**src/rtl/uart_rx_os_if.sv**
```systemverilog
// Receive-side byte handshake of the oversampling UART: holding register,
// its valid/ack pair, and the framing and overrun status flags.
interface uart_rx_os_if #(
  parameter int DATA_BITS = 8
);
  logic [DATA_BITS-1:0] data_out;
  logic                 data_valid;
  logic                 data_ack;
  logic                 frame_err;
  logic                 overrun;

  modport master (
    output data_out,
    output data_valid,
    output frame_err,
    output overrun,
    input  data_ack
  );

  modport slave (
    input  data_out,
    input  data_valid,
    input  frame_err,
    input  overrun,
    output data_ack
  );
endinterface

```
**src/rtl/uart_rx_os.sv**
```systemverilog
// Oversampling 8N1 UART receiver: two-flop line synchronizer, mid-bit sampling
// FSM, and a valid/ack holding register with framing-error and overrun flags.
module uart_rx_os #(
  parameter int OVERSAMPLE = 8,
  parameter int DATA_BITS  = 8
) (
  input  logic          clk_in,
  input  logic          rst_n,
  input  logic          rx_in,
  output logic          busy,
  uart_rx_os_if.master  rx_if
);

  localparam int H     = OVERSAMPLE / 2;
  localparam int CNT_W = $clog2(OVERSAMPLE);
  localparam int BIT_W = $clog2(DATA_BITS + 1);

  localparam logic [CNT_W-1:0] CNT_MID  = CNT_W'(H - 1);
  localparam logic [CNT_W-1:0] CNT_LAST = CNT_W'(OVERSAMPLE - 1);
  localparam logic [BIT_W-1:0] BIT_LAST = BIT_W'(DATA_BITS - 1);

  generate
    if ((OVERSAMPLE < 4) || ((OVERSAMPLE % 2) != 0)) begin : g_bad_os
      $error("uart_rx_os: OVERSAMPLE must be even and at least 4");
    end
    if (DATA_BITS < 2) begin : g_bad_db
      $error("uart_rx_os: DATA_BITS must be at least 2");
    end
  endgenerate

  typedef enum logic [2:0] {
    IDLE      = 3'd0,
    START     = 3'd1,
    DATA      = 3'd2,
    STOP      = 3'd3,
    WAIT_IDLE = 3'd4
  } state_e;

  logic                 sync1_q;
  logic                 rx_s_q;
  state_e               state_q, state_d;
  logic [CNT_W-1:0]     cnt_q, cnt_d;
  logic [BIT_W-1:0]     bit_q, bit_d;
  logic [DATA_BITS-1:0] shift_q, shift_d;
  logic [DATA_BITS-1:0] data_q, data_d;
  logic                 valid_q, valid_d;
  logic                 ferr_q, ferr_d;
  logic                 ovr_q, ovr_d;

  logic                 load;
  logic                 ferr_set;
  logic                 ack_ok;

  // Line idles high, so the synchronizer presets to 1 to avoid a false start.
  always_ff @(posedge clk_in or negedge rst_n) begin
    if (!rst_n) begin
      sync1_q <= 1'b1;
      rx_s_q  <= 1'b1;
    end else begin
      sync1_q <= rx_in;
      rx_s_q  <= sync1_q;
    end
  end

  always_ff @(posedge clk_in or negedge rst_n) begin
    if (!rst_n) begin
      state_q <= IDLE;
      cnt_q   <= '0;
      bit_q   <= '0;
      shift_q <= '0;
      data_q  <= '0;
      valid_q <= 1'b0;
      ferr_q  <= 1'b0;
      ovr_q   <= 1'b0;
    end else begin
      state_q <= state_d;
      cnt_q   <= cnt_d;
      bit_q   <= bit_d;
      shift_q <= shift_d;
      data_q  <= data_d;
      valid_q <= valid_d;
      ferr_q  <= ferr_d;
      ovr_q   <= ovr_d;
    end
  end

  always_comb begin
    state_d  = state_q;
    cnt_d    = cnt_q;
    bit_d    = bit_q;
    shift_d  = shift_q;
    load     = 1'b0;
    ferr_set = 1'b0;

    unique case (state_q)
      IDLE: begin
        cnt_d = '0;
        if (!rx_s_q) begin
          state_d = START;
        end
      end

      START: begin
        cnt_d = cnt_q + 1'b1;
        if (cnt_q == CNT_MID) begin
          cnt_d   = '0;
          bit_d   = '0;
          state_d = rx_s_q ? IDLE : DATA;
        end
      end

      DATA: begin
        if (cnt_q == CNT_LAST) begin
          cnt_d   = '0;
          shift_d = {rx_s_q, shift_q[DATA_BITS-1:1]};
          if (bit_q == BIT_LAST) begin
            bit_d   = '0;
            state_d = STOP;
          end else begin
            bit_d = bit_q + 1'b1;
          end
        end else begin
          cnt_d = cnt_q + 1'b1;
        end
      end

      STOP: begin
        if (cnt_q == CNT_LAST) begin
          cnt_d = '0;
          if (rx_s_q) begin
            load    = 1'b1;
            state_d = IDLE;
          end else begin
            ferr_set = 1'b1;
            state_d  = WAIT_IDLE;
          end
        end else begin
          cnt_d = cnt_q + 1'b1;
        end
      end

      WAIT_IDLE: begin
        cnt_d = '0;
        if (rx_s_q) begin
          state_d = IDLE;
        end
      end

      default: begin
        state_d = IDLE;
        cnt_d   = '0;
        bit_d   = '0;
      end
    endcase
  end

  // A load and an ack on the same edge: the new byte wins and no overrun is flagged.
  always_comb begin
    ack_ok  = rx_if.data_ack && valid_q;
    data_d  = data_q;
    valid_d = valid_q;
    ferr_d  = ferr_q;
    ovr_d   = ovr_q;

    if (load) begin
      data_d  = shift_q;
      valid_d = 1'b1;
      ferr_d  = 1'b0;
    end else if (ack_ok) begin
      valid_d = 1'b0;
    end

    if (ferr_set) begin
      ferr_d = 1'b1;
    end

    if (load && valid_q && !rx_if.data_ack) begin
      ovr_d = 1'b1;
    end else if (ack_ok) begin
      ovr_d = 1'b0;
    end
  end

  assign busy             = (state_q != IDLE);
  assign rx_if.data_out   = data_q;
  assign rx_if.data_valid = valid_q;
  assign rx_if.frame_err  = ferr_q;
  assign rx_if.overrun    = ovr_q;

endmodule

```
**src/flat_wrapper.sv**
```systemverilog
// flat-port wrapper written by rule: the top's interface ports become plain ports
module uart_rx_os_flat 
#(
  parameter int OVERSAMPLE = 8,
  parameter int DATA_BITS  = 8
)
  (clk_in, rst_n, rx_in, busy, rx_if_data_out, rx_if_data_valid, rx_if_frame_err, rx_if_overrun, rx_if_data_ack);
  uart_rx_os_if #(.DATA_BITS(DATA_BITS)) rx_if_i ();
  input  logic clk_in;
  input  logic rst_n;
  input  logic rx_in;
  output logic busy;
  output wire logic [$bits(rx_if_i.data_out)-1:0] rx_if_data_out;
  output wire logic [$bits(rx_if_i.data_valid)-1:0] rx_if_data_valid;
  output wire logic [$bits(rx_if_i.frame_err)-1:0] rx_if_frame_err;
  output wire logic [$bits(rx_if_i.overrun)-1:0] rx_if_overrun;
  input wire logic [$bits(rx_if_i.data_ack)-1:0] rx_if_data_ack;
  assign rx_if_data_out = rx_if_i.data_out;
  assign rx_if_data_valid = rx_if_i.data_valid;
  assign rx_if_frame_err = rx_if_i.frame_err;
  assign rx_if_overrun = rx_if_i.overrun;
  assign rx_if_i.data_ack = rx_if_data_ack;
  uart_rx_os #(.OVERSAMPLE(OVERSAMPLE), .DATA_BITS(DATA_BITS)) u_core (.clk_in(clk_in), .rst_n(rst_n), .rx_in(rx_in), .busy(busy), .rx_if(rx_if_i));
endmodule
```
**config.mk**
```make
export PLATFORM = asap7
export DESIGN_NAME = uart_rx_os_flat
export DESIGN_NICKNAME = d
export VERILOG_FILES = /design/src/rtl/uart_rx_os_if.sv /design/src/rtl/uart_rx_os.sv /design/src/flat_wrapper.sv
export SDC_FILE = /design/constraint.sdc
export NUM_CORES = 1
export LEC_CHECK = 0
export BUFFER_PORTS_ARGS = -buffer_cell BUFx2_ASAP7_75t_R
export CAP_MARGIN = 25
export CORE_MARGIN = 1
export CORE_UTILIZATION = 30
export CORNER = TC
export CTS_CLUSTER_SIZE = 16
export DETAILED_ROUTE_END_ITERATION = 8
export PLACE_DENSITY_LB_ADDON = 0.12
export SYNTH_ARGS = -nofsm -noshare
export SYNTH_HDL_FRONTEND = slang
export SYNTH_SLANG_ARGS = --single-unit
export TNS_END_PERCENT = 5
```
**constraint.sdc**
```tcl
# times in ps, capacitances in fF
create_clock -name clk_in -period 210 [get_ports clk_in]
set_input_delay 21 -clock clk_in [delete_from_list [all_inputs] [get_ports clk_in]]
set_output_delay 21 -clock clk_in [all_outputs]
set_load 0.5 [all_outputs]
```
* Word-level counts from Yosys, hierarchy flattened
Cells that the tools add are included.
Storage, ports and cells: register bits 31, input port bits 4, output and inout bits 12, word-level logic and storage cells 67
Cells by class: add/subtract/negate cells 2, equality and inequality tests 13, mux-type cells 27, bitwise logic cells 1, reductions and logical operators 14
Operators by type and width (number):
- $mux W3 | 9
- $pmux W3 S5 | 1
- $mux W4 | 3
- $pmux W4 S3 | 1
- $mux W1 | 11
- $ne A2 B1 Y1 const B | 5
- $eq A3 B2 Y1 const B | 3
- $eq A3 B3 Y1 const B | 2
- $pmux W3 S2 | 1
- $reduce_and A6 Y1 | 1
- $reduce_bool A2 Y1 | 3
- $add A4 B1 Y4 const B | 1
- $eq A4 B3 Y1 const B | 1
- $add A3 B1 Y3 const B | 1
- $eq A3 B1 Y1 const B | 1
- $logic_and A1 B1 Y1 | 3
- $logic_not A3 Y1 | 1
- $reduce_and A3 Y1 | 1
- $reduce_bool A3 Y1 | 1
- $reduce_or A3 Y1 | 1
- $mux W2 | 1
- $ne A2 B2 Y1 const B | 1
- $reduce_and A2 Y1 | 1
- $reduce_or A2 Y1 | 1
- other kinds (2) | 2

* Logic depth before layout (Yosys ltp)
Gate-level depths: netlist (run 1).
word-level depth 6, mapped depth 6, mapped depth without buffers 4

* Worst setup path before layout (run 1)
No wires, ideal clock.
path type reg2reg, start register u_core.cnt_q[2], end register u_core.data_q[6], in the netlist u_core.rx_if.data_out[6], setup time 18.8 ps, arrival time 219.7 ps, required time 191.2 ps, slack -28.4 ps, stages on the path, launching flop included 6, path buffers 1, clock period less this slack 238.4 ps, path through DFFASRHQNx1 -> NOR3x2 -> AND5x2 -> BUFx6f -> NAND2x1 -> OA21x2
On the way: word-level cells in the longest chain between the ends 3
Ends and longest elaborated chain:
- start: declaration | RTL line uart_rx_os.sv:42 | logic [CNT_W-1:0] cnt_q, cnt_d;
- start signal: assignment | RTL line uart_rx_os.sv:77 | cnt_q <= cnt_d;
- $eq A3 B3 Y1 | RTL line uart_rx_os.sv:128 | if (cnt_q == CNT_LAST) begin
- $mux W1 | RTL line uart_rx_os.sv:128
- $mux W1 | RTL line uart_rx_os.sv:95 | unique case (state_q)
- end signal: assignment | RTL line uart_rx_os.sv:80 | data_q <= data_d;
- end: declaration | RTL line uart_rx_os.sv:45 | logic [DATA_BITS-1:0] data_q, data_d;
Every way passes these cells. A chain may end at the register's enable or synchronous reset.

* Worst setup path after layout (run 1)
start register u_core.cnt_q[1], end register u_core.state_q[0]
On the way: word-level cells in the longest chain between the ends 3, elaborated cells on any way between the ends 6, those cells by class 5 x eq/ne; 1 x reduce/logical
Ends and longest elaborated chain:
- $eq A3 B3 Y1 / $eq A3 B2 Y1 (equally long branches) | RTL line uart_rx_os.sv:113, uart_rx_os.sv:128, uart_rx_os.sv:105
- $ne A2 B1 Y1 (no source line)
- $reduce_and A6 Y1 (no source line) (*)
- end signal: assignment | RTL line uart_rx_os.sv:76 | state_q <= state_d;
- end: declaration | RTL line uart_rx_os.sv:41 | state_e state_q, state_d;
Mark *: on every way between the ends. The rest lies on a longest branch, timed or not.

==> results of run 1 <==
==> final cells by class <==
| cell class | count | area [um^2] |
|---|---|---|
| timing repair buffer | 48 | 4.21 |
| multi-input combinational | 87 | 9.64 |
| tap | 64 | 1.87 |
| clock buffer | 7 | 0.642 |
| fill | 372 | 44.5 |
| sequential | 31 | 11.8 |
| tie | 31 | 1.36 |
| inverter | 23 | 1.02 |
| clock inverter | 1 | 0.0875 |
==> synthesized netlist by cell type (all sizes together) <==
cell type	count	area share
OR4	1	0.0044
TIEHI	1	0.0019
NAND2	15	0.057
AO21	6	0.023
OA22	1	0.0063
AO211	1	0.010
OAI21	1	0.0051
AOI211	2	0.015
AND5	1	0.013
AND2	13	0.049
OR3	2	0.0076
AND3	6	0.023
OA211	3	0.015
INV	23	0.044
AO22	1	0.0057
DFFASRHQN	31	0.51
AOI21	7	0.036
NOR3	1	0.013
OA21	13	0.058
AND4	4	0.018
BUF	7	0.034
AO32	2	0.010
XOR2	3	0.021
NOR2	3	0.011
XNOR2	1	0.0070
==> repair_timing <==
action                     CTS  global route
gates resized for setup      8             1
hold endpoints to repair    25             0
pin swaps                    8             1
setup buffers                4             0
setup endpoints to repair   25            26
hold buffers                 7             0
==> placed cells by master, fill, tap and decap left out, types with 3 or more instances in the layout <==
cell,count
AND2x2,12
AND3x1,5
AND4x1,4
AO21x1,6
AOI21x1,7
BUFx2,27
BUFx3,21
BUFx6f,5
DFFASRHQNx1,31
INVx1,22
NAND2x1,12
NAND2x2,3
NOR2x1,3
OA211x2,3
OA21x2,13
TIEHIx1,31
XOR2x2,3
==> through the flow <==
| stage | instance area [um^2] | std cells |
|---|---|---|
| after floorplan | 24.3 | 179 |
| after global placement | 28.6 | 273 |
| after detailed placement | 28.6 | 273 |
| after CTS | 30.5 | 292 |
| after global routing | 30.6 | 292 |
| final | 30.6 | 292 |
==> state kept, by name, summed over array words and instances, names as in the netlist <==
name / cells
u_core.rx_if.frame_err: 1
u_core.rx_if.data_out: 8
u_core.rx_if.data_valid: 1
u_core.sync1_q: 1
u_core.bit_q: 4
u_core.rx_if.overrun: 1
u_core.shift_q: 8
u_core.cnt_q: 3
u_core.rx_s_q: 1
u_core.state_q: 3
==> power groups by stage <==
stage / logic (mW) / clock network, mW / registers (mW)
after detailed placement: 0.348 / 0 / 0.272
after global placement: 0.345 / 0 / 0.271
final: 0.379 / 0.114 / 0.266
after global routing: 0.395 / 0.121 / 0.270
after floorplan: 0.252 / 0 / 0.268
after CTS: 0.377 / 0.117 / 0.266
==> layer usage <==
layer / part of all wire / track usage / up-vias
M6: 0 / 0 / 0
M1: - / - / 611
M7: 0 / 0 / -
M3: 0.49 / 0.0897 / 70
M2: 0.41 / 0.104 / 850
M4: 0.065 / 0.0158 / 13
M5: 0.034 / 0.0216 / 0
==> critical path, cell delays in order (launching register included) <==
cell and delay (ps):
DFFASRHQNx1 81, OR3x1 40, BUFx3 22, AND4x1 19, AOI211x1 19, AO32x1 28
==> worst max path at each step <==
stage	from	slack (ps)	to	depth (start not counted)
4_1_cts	u_core.cnt_q[2]$_DFF_PN0_	-18	u_core.state_q[0]$_DFFE_PN0P_	5
6_report	u_core.cnt_q[1]$_DFF_PN0_	-18	u_core.state_q[0]$_DFFE_PN0P_	5
5_1_grt	u_core.state_q[0]$_DFFE_PN0P_	-22	busy	5
2_1_floorplan	u_core.cnt_q[1]$_DFF_PN0_	-23	u_core.shift_q[7]$_DFFE_PN0P_	5
3_3_place_gp	u_core.cnt_q[0]$_DFF_PN0_	-11	u_core.state_q[0]$_DFFE_PN0P_	5
3_5_place_dp	u_core.state_q[2]$_DFFE_PN0P_	-15	u_core.bit_q[0]$_DFFE_PN0P_	4
==> logic make-up after synthesis <==
group / after synthesis / synth area share
AND/OR/NAND/NOR: 46 / 0.196
AO/OA/AOI/OAI: 37 / 0.184
flip-flops: 31 / 0.511
buffers and inverters: 30 / 0.0787
XOR/XNOR: 4 / 0.0279
other: 1 / 0.00190
==> impl_results.md, run 1 <==
* Worst skew pair latency at 51 ps
* Syn avg cell area at 0.154 um^2
* Seq pwr share at 0.350
* Total internal power at 482 uW
* Post-synthesis register bit count at 31
* DP Worst Slack at -14.5 ps
* Routed WL at 413 um
* Clock Skews at 4.80 ps
* Worst path arrival time at 261 ps
* Slew headroom at 0.691
* Min-delay worst type: in -> async
* Crit share post-route at 1.08
* I/O Buffers at 15
* Maximum fanout along the worst path at 3
* Sinks on the clock net at 31
* CTS clock-pin slew for the worst setup and hold paths at 31 ps
* Slew Viols, Final at 0
* # IOs at 16
* Diode count at 0
* Switching Power at 277 uW
* Worst setup EP type: flip-flop
* Share of layout cells above drive strength 1 at 0.434
* Clock network power share at 0.151
* Routed len/inst at 1.41 um
* Starting Density at 0.306
* FMAX at 4390 MHz
* Total Power at 759 uW
* Die width at 10.8 um
* Final hold viol count at 0
* Area growth syn-to-layout at 33.1%
* Logic pwr share at 0.500
* Drc violations at 0
* Register area share after synthesis at 0.511
* First-pass GRT wire length at 669 um
* WL M3 at 203 um
* DIE HEIGHT at 10.8 um
* Worst reg-to-reg setup slack at -18 ps
* Worst setup margin at -17.7 ps
* Finished Core Util at 0.407
* Setup TNS at -263 ps
* Slew of the pin with the lowest slew margin at 98.8 ps
* ANT nets after route at 0
* Root Buffer: BUFx2
* Worst reg2reg path depth at 5
* RD Place Congestion at 0.523
* Max-cap viol count at 0
* Drt via density at 5.29
* FP Rows at 32
* Kind of critical path: reg -> reg
* Reg2reg start: u_core.cnt_q[1]$_DFF_PN0_
* Leak Pwr at 22.4 nW
* Peak supply drop at 4450 uV
* Post-Syn Instances at 149
* Vias at 1,544
* DP Wirelength at 295 um
* WP data required at 243 ps
* Min Clock Period, post-route at 228 ps
* Sw frac at 0.364
* CTS tree: done
* Longest Clk Path Bufs at 2
* Distinct cell type count after synthesis at 29
* Yosys warns at 1
* CP startpoint kind: flip-flop
* Core Region at 75.1 um^2
* Outcome: finished with violations
* Failing checks: negative setup slack
* Tot GR Track Use at 0.0470
* RSZ-0062 raised after global routing: yes
* Total grt overflow at 0
* M2 WL at 168 um
* Final setup viols at 24
* Routed wl M4 at 27 um
* Vias in the first global route at 1,489
* CTS Buf Count at 5
* Initial DRC count at 5
* Reg-to-reg endpoint: u_core.state_q[0]$_DFFE_PN0P_
* Die ar. at 116 um^2
* Max H-tree Level at 2
* Pwr dens at 24,800 nW/um^2
* Drt pass-1 iters at 3
* Largest net degree at the start of global routing at 21
* Synthesized area at 23.0 um^2
* Fin Hold WS at 7.15 ps
* Final #Nets at 231
Power figures use the tool's default switching activity.
==> run 2, diff against run 1 <==
--- a/config.mk
+++ b/config.mk
@@ -12,7 +12,7 @@
 export CORNER = TC
 export CTS_CLUSTER_SIZE = 16
 export DETAILED_ROUTE_END_ITERATION = 8
-export PLACE_DENSITY_LB_ADDON = 0.12
+export PLACE_DENSITY = 0.52
 export SYNTH_ARGS = -nofsm -noshare
 export SYNTH_HDL_FRONTEND = slang
 export SYNTH_SLANG_ARGS = --single-unit
==> run 2 against run 1 <==
  * The flow still finishes with violations (negative setup slack)
  * Critical path depth grew 2
  * Clock-buffer cell count unchanged
  * Register-to-register slack better by 5 ps
  * Cell count unchanged
  * First-iteration DRC count grew to 9.8 times the previous value
  * Clock power up 9%
  * Setup slack improved by 4.8 ps
  * Total power is 1.6% higher
==> impl_results.md, run 2 (synthesis gave the netlist of run 1 again) <==
* Worst setup margin at -12.9 ps (+4.84 ps)
* DP Wirelength at 280 um (-4.9%)
* Fillers at 379 (+1.9%)
* RSZ-0062 raised after global routing: yes
* Area of the multi-input gates at 9.68 um^2 (+0.45%)
* Final #Nets at 231 (unchanged)
* Drt via density at 5.21 (-1.4%)
* Logic pwr share at 0.494 (-0.006)
* # IOs at 16 (unchanged)
* M2 WL at 153 um (-8.9%)
* Failing checks: negative setup slack
* Sinks on the clock net at 31 (unchanged)
* Min-delay worst type: in -> async
* Cell Count, Final, Fillers Out at 292 (unchanged)
* Clock network power share at 0.160 (+0.009)
* Share of layout cells above drive strength 1 at 0.434 (unchanged)
* Routed len/inst at 1.32 um (-6.8%)
* Dpl cells at 273 (unchanged)
* Die width at 10.8 um (unchanged)
* CP max-delay cell: DFFASRHQNx1
* Switching Power at 274 uW (-0.89%)
* Routed WL at 385 um (-6.8%)
* Core Region at 75.1 um^2 (unchanged)
* Cell Chain, Critical Path: BUFx6f, BUFx3, NAND2x2, OA21x2, BUFx3, OAI21x1, AO211x2
* Maximum fanout along the worst path at 4 (+1)
* Diode count at 0 (unchanged)
* Longest Clk Path Bufs at 2 (unchanged)
* Worst reg-to-reg setup slack at -13 ps (+5 ps)
* Most frequent cells in the layout: DFFASRHQNx1, TIEHIx1, BUFx2, INVx1, BUFx3
* Drc violations at 0 (unchanged)
* Slew of the pin with the lowest slew margin at 141 ps (+42.0 ps)
* Sw frac at 0.356 (-0.00874)
* FMAX at 4490 MHz (+2.2%)
* Finished Core Util at 0.412 (+0.00524)
* Worst skew pair latency at 51 ps (about the same)
* CTS clock-pin slew for the worst setup and hold paths at 31 ps (about the same)
* Outcome: finished with violations
* Total grt overflow at 0 (unchanged)
* Cell mode on critical path: BUFx3
* Crit share post-route at 1.06 (-0.0231)
* CTS Buf Count at 5 (unchanged)
* Die ar. at 116 um^2 (unchanged)
* WP data required at 245 ps (+2 ps)
* Routed wl M4 at 30 um (+11%)
* Peak supply drop at 5290 uV (+19%)
* ANT nets after route at 0 (unchanged)
* Worst path arrival time at 258 ps (-3 ps)
* Total internal power at 497 uW (+2.9%)
* Seq. cell area at 11.8 um^2 (unchanged)
* Max-cap viol count at 0 (unchanged)
* Reg-to-reg endpoint: u_core.bit_q[1]$_DFFE_PN0P_
* Min Clock Period, post-route at 223 ps (-4.84 ps)
* DP Worst Slack at -12.4 ps (+2.12 ps)
* Tot GR Track Use at 0.0452 (-0.00183)
* RD Place Congestion at 0.508 (-2.8%)
* I/O Buffers at 15 (unchanged)
* Reg2reg start: u_core.state_q[0]$_DFFE_PN0P_
* WL M3 at 192 um (-5.4%)
* CTS tree: done
* Largest net degree at the start of global routing at 32 (+52%)
* Drt pass-1 iters at 4 (+1)
* Final hold viol count at 0 (unchanged)
* Clock Skews at 4.45 ps (-0.350 ps)
* Max H-tree Level at 2 (unchanged)
* DIE HEIGHT at 10.8 um (unchanged)
* Pwr dens at 24,900 nW/um^2 (+0.26%)
* Worst stage delay on the critical path at 63 ps (-18 ps)
* Slew headroom at 0.560 (-0.131)
* Leak Pwr at 23.7 nW (+5.8%)
* Final setup viols at 25 (+4.2%)
* Root Buffer: BUFx2
* FP Rows at 32 (unchanged)
* Slew Viols, Final at 0 (unchanged)
* First-pass GRT wire length at 648 um (-3.1%)
* Worst reg2reg path depth at 7 (+2)
* Seq pwr share at 0.345 (-0.005)
* Starting Density at 0.306 (unchanged)
* Area growth syn-to-layout at 34.8%
* Worst setup EP type: flip-flop
* Initial DRC count at 49 (+44)
* Vias at 1,522 (-1.4%)
* Vias in the first global route at 1,436 (-3.6%)
* Kind of critical path: reg -> reg
* CP startpoint kind: flip-flop
-- run 2: layer usage --
| metal | share of wire | GRT usage | vias to the layer above |
|---|---|---|---|
| M6 | 0 | 0 | 0 |
| M7 | 0 | 0 | - |
| M3 | 0.50 | 0.0919 | 51 |
| M4 | 0.078 | 0.0183 | 15 |
| M5 | 0.023 | 0.0127 | 0 |
| M2 | 0.40 | 0.0976 | 846 |
| M1 | - | - | 610 |
-- run 2: final cells by class --
cell class / count / area share
clock buffer: 7 / 0.0240
clock inverter: 1 / 0.00235
inverter: 23 / 0.0330
multi-input combinational: 87 / 0.313
sequential: 31 / 0.379
tap: 64 / 0.0603
tie: 31 / 0.0438
timing repair buffer: 48 / 0.145
-- run 2: power groups by stage --
| stage | combinational (mW) | clock [mW] | sequential, mW |
|---|---|---|---|
| floorplan | 0.252 | 0 | 0.268 |
| global placement | 0.345 | 0 | 0.271 |
| detailed placement | 0.346 | 0 | 0.272 |
| CTS | 0.383 | 0.126 | 0.267 |
| global route | 0.402 | 0.130 | 0.270 |
| finish | 0.381 | 0.124 | 0.266 |
-- run 2: how the worst max path moves through the flow --
stage	from	end	slack [ps]	cells after the start
after floorplan	u_core.cnt_q[1]$_DFF_PN0_	u_core.shift_q[7]$_DFFE_PN0P_	-23	5
after global placement	u_core.cnt_q[0]$_DFF_PN0_	u_core.bit_q[2]$_DFFE_PN0P_	-10	5
after detailed placement	u_core.cnt_q[0]$_DFF_PN0_	u_core.bit_q[2]$_DFFE_PN0P_	-12	5
after CTS	u_core.state_q[2]$_DFFE_PN0P_	busy	-14	5
after global routing	u_core.cnt_q[2]$_DFF_PN0_	u_core.rx_if.data_out[6]$_DFFE_PN0P_	-20	5
final	u_core.state_q[0]$_DFFE_PN0P_	u_core.bit_q[1]$_DFFE_PN0P_	-13	7
-- run 2: timing repair --
action                                  CTS  global route
resized for setup                        10             3
hold buffers                              5             0
hold endpoints to repair                 32             0
setup buffers                             6             0
gates cloned                              0             0
endpoints found under the setup margin   24            26
pin swaps                                 7             1
-- run 2: through the flow --
stage	setup TNS, ps	hold slack (ps)	instance area (um^2)	total power [mW]
final	-222	4.77	31.0	0.771
after global routing	-385	7.62	31.0	0.802
after CTS	-234	6.14	30.8	0.777
after detailed placement	-145	26.5	28.7	0.618
after global placement	-119	26.5	28.7	0.617
after floorplan	-236	-5.67	24.3	0.520
-- run 2: critical path: cells and delay by family, from the launching register on --
kind	cells	cell delay, ps
buffers and inverters	3	63
flip-flops	1	63
AO/OA/AOI/OAI	3	70
AND/OR/NAND/NOR	1	11
==> run 3, diff against run 2 <==
--- a/config.mk
+++ b/config.mk
@@ -5,9 +5,10 @@
 export SDC_FILE = /design/constraint.sdc
 export NUM_CORES = 1
 export LEC_CHECK = 0
+export ABC_AREA = 1
 export BUFFER_PORTS_ARGS = -buffer_cell BUFx2_ASAP7_75t_R
 export CAP_MARGIN = 25
-export CORE_MARGIN = 1
+export CORE_MARGIN = 3
 export CORE_UTILIZATION = 30
 export CORNER = TC
 export CTS_CLUSTER_SIZE = 16
@@ -16,4 +17,3 @@
 export SYNTH_ARGS = -nofsm -noshare
 export SYNTH_HDL_FRONTEND = slang
 export SYNTH_SLANG_ARGS = --single-unit
-export TNS_END_PERCENT = 5
==> run 3 against run 2 <==
  * The flow still finishes with violations (negative setup slack)
  * Die area grew 90%
  * Sequential power shrank 41%
  * Final area grew 9.6%
  * Utilization grew 4.8 points
  * Routed wire length grew 3.6%
  * Hold slack gained 0.33 ps
  * Combinational power shrank 5%
  * Sequential share of layout area shrank 3.3 points
  * Cell count grew 9.6%
  * Synthesized cell count grew 4.0%
  * Largest power group unchanged
==> impl_results.md, run 3 <==
* DP Wirelength at 312 um (+11%)
* Die width at 14.8 um (+38%)
* Dpl cells at 290 (+6.2%)
* Tot GR Track Use at 0.0239 (-0.0212)
* Worst stage delay on the critical path at 70 ps (+7 ps)
* Outcome: finished with violations
* Reg2reg start: u_core.state_q[2]$_DFFE_PN0P_
* Distinct cell type count after synthesis at 23 (-21%)
* Main flop type after synthesis: DFFASRHQNx1
* Drt pass-1 iters at 2 (-2)
* Root Buffer: BUFx2
* Crit path buf inv count at 1 (-2)
* Slew Viols, Final at 0 (unchanged)
* Cell Count, Final, Fillers Out at 320 (+9.6%)
* CTS tree: done
* Post-synth ARST share at 1.00 (unchanged)
* Starting Density at 0.317 (+0.0115)
* CP startpoint kind: flip-flop
* Sinks on the clock net at 31 (unchanged)
* Share of layout cells above drive strength 1 at 0.457 (+0.0232)
* Worst path arrival time at 270 ps (+12 ps)
* Leak Pwr at 28.7 nW (+21%)
* Clock Skews at 6.03 ps (+1.58 ps)
* Cell mode on critical path: NAND2x2
* Largest net degree at the start of global routing at 18 (-44%)
* Total Power at 645 uW (-16%)
* Syn avg cell area at 0.151 um^2 (-2.2%)
* FP Rows at 31 (-3.1%)
* Slew of the pin with the lowest slew margin at 76.1 ps (-64.6 ps)
* Finished Core Util at 0.461 (+0.0483)
* Most frequent cell after synthesis: DFFASRHQNx1
* Commonest cells post-synth: DFFASRHQNx1, INVx1, NOR2x1, NAND2x1, OAI21x1
* Fillers at 385 (+1.6%)
* Worst reg2reg path depth at 7 (unchanged)
* Worst Hold End: u_core.rx_if.data_valid$_DFFE_PN0P_
* Min-delay worst type: in -> reg
* Area contributors post-synth: DFFASRHQNx1, NOR2x1, OAI21x1
* FMAX at 4230 MHz (-5.7%)
* Seq. cell area at 11.8 um^2 (unchanged)
* First-pass GRT wire length at 686 um (+5.9%)
* Worst skew pair latency at 52 ps (about the same)
* Min Clock Period, post-route at 236 ps (+13.6 ps)
* Synth area leader: DFFASRHQNx1
* Worst setup EP type: flip-flop
* Max H-tree Level at 2 (unchanged)
* Cell Chain, Critical Path: BUFx6f, NAND2x2, NOR2x2, NAND2x2, AND3x4, NAND2x2, NAND2x2
* Drt via density at 4.69 (-10%)
* Worst reg-to-reg setup slack at -26 ps (-14 ps)
* # IOs at 16 (unchanged)
* Total grt overflow at 0 (unchanged)
* Crit share post-route at 1.13 (+0.0645)
* Post-Syn Instances at 155 (+4.0%)
* Longest Clk Path Bufs at 2 (unchanged)
* Synthesized area at 23.4 um^2 (+1.8%)
* Final #Nets at 261 (+13%)
* Maximum fanout along the worst path at 6 (+2)
* CTS Buf Count at 5 (unchanged)
* Worst setup margin at -26.4 ps (-13.6 ps)
* Most frequent cells in the layout: BUFx3, DFFASRHQNx1, TIEHIx1, BUFx2, INVx1
* Pwr dens at 19,000 nW/um^2 (-24%)
* RD Place Congestion at 0.515 (+1.2%)
* Final hold viol count at 0 (unchanged)
* Die ar. at 220 um^2 (+90%)
* CTS clock-pin slew for the worst setup and hold paths at 35 ps (+4 ps)
* Vias in the first global route at 1,446 (+0.70%)
* Max-cap viol count at 0 (unchanged)
* Yosys warns at 1 (unchanged)
* Hold path startpoint: rx_if_data_ack
* Area growth syn-to-layout at 45.1%
* Drc violations at 0 (unchanged)
* Peak supply drop at 5330 uV (+0.75%)
* DIE HEIGHT at 14.8 um (+38%)
* Routed WL at 399 um (+3.6%)
* Hold Path Depth at 4
* Core Region at 73.7 um^2 (-1.9%)
* Register area share after synthesis at 0.502 (-0.00893)
* RSZ-0062 raised after global routing: yes
* Yosys top cell area share at 0.502 (-0.00893)
* CP max-delay cell: DFFASRHQNx1
* Initial DRC count at 16 (-67%)
* CP delay by family, top: simple AND/OR/NAND/NOR gates
* Kind of critical path: reg -> reg
* Failing checks: negative setup slack
* Final setup viols at 27 (+8.0%)
* Diode count at 0 (unchanged)
* I/O Buffers at 15 (unchanged)
* Slew headroom at 0.762 (+0.202)
* Area of the multi-input gates at 10.4 um^2 (+7.8%)
* Vias at 1,501 (-1.4%)
* Routed len/inst at 1.25 um (-5.4%)
* Post-synthesis register bit count at 31 (unchanged)
* ANT nets after route at 0 (unchanged)
* Reg-to-reg endpoint: u_core.bit_q[2]$_DFFE_PN0P_
* WP data required at 244 ps (about the same)
## run 3: final cells by class
class,instances,area share
Multi-Input combinational cell,92,0.308
Tie cell,31,0.0400
Clock buffer,7,0.0219
Clock inverter,1,0.00215
Sequential cell,31,0.346
Tap cell,62,0.0533
Inverter,28,0.0400
Timing Repair Buffer,68,0.189
## run 3: how the worst max path moves through the flow
stage	from	end	slack, ps	cells past startpoint
floorplan	u_core.cnt_q[0]$_DFF_PN0_	u_core.rx_if.frame_err$_DFFE_PN0P_	-36	6
global placement	u_core.state_q[2]$_DFFE_PN0P_	u_core.bit_q[2]$_DFFE_PN0P_	-23	7
detailed placement	u_core.state_q[2]$_DFFE_PN0P_	u_core.bit_q[2]$_DFFE_PN0P_	-26	7
CTS	u_core.state_q[1]$_DFFE_PN0P_	u_core.rx_if.overrun$_DFFE_PN0P_	-26	9
global route	u_core.state_q[1]$_DFFE_PN0P_	u_core.rx_if.overrun$_DFFE_PN0P_	-33	9
finish	u_core.state_q[2]$_DFFE_PN0P_	u_core.bit_q[2]$_DFFE_PN0P_	-26	7
## run 3: kinds of logic after synthesis
group	Yosys count	share of synthesized area
AO/OA/AOI/OAI	36	0.161
XOR/XNOR	2	0.0137
buffers and inverters	31	0.0798
flip-flops	31	0.502
other	1	0.00187
AND/OR/NAND/NOR	54	0.241
## run 3: repair_timing
item	CTS	global route
setup buffers	9	5
setup endpoints to repair	27	28
hold endpoints to repair	22	0
hold buffers	9	0
gates cloned	0	0
pin swaps	10	8
resized for setup	11	7
## run 3: through the flow
step | instance area, um^2 | setup TNS (ps) | hold WS, ps | setup WS [ps]
floorplan | 25.0 | -513 | -5.67 | -35.6
global placement | 30.4 | -432 | 26.5 | -23.0
detailed placement | 30.4 | -454 | 26.6 | -26.3
CTS | 33.3 | -576 | 2.94 | -25.7
global route | 33.9 | -735 | 0.979 | -32.6
finish | 33.9 | -547 | 5.10 | -26.4
## run 3: worst reg2reg max path, stage delays in order, from the launching register on
cell	delay [ps]
DFFASRHQNx1	70
BUFx6f	27
NAND2x2	16
NOR2x2	24
NAND2x2	24
AND3x4	36
NAND2x2	12
NAND2x2	10
## run 3: report_power, final
part           internal, mW  switching [mW]
clock                0.0619          0.0635
combinational         0.191           0.171
sequential            0.139          0.0181
## run 3: per-layer routing
layer	wire (um)	global-route usage
M7	0	0
M6	0	0
M5	11	0.00709
M4	19	0.0105
M3	185	0.0444
M2	183	0.0544
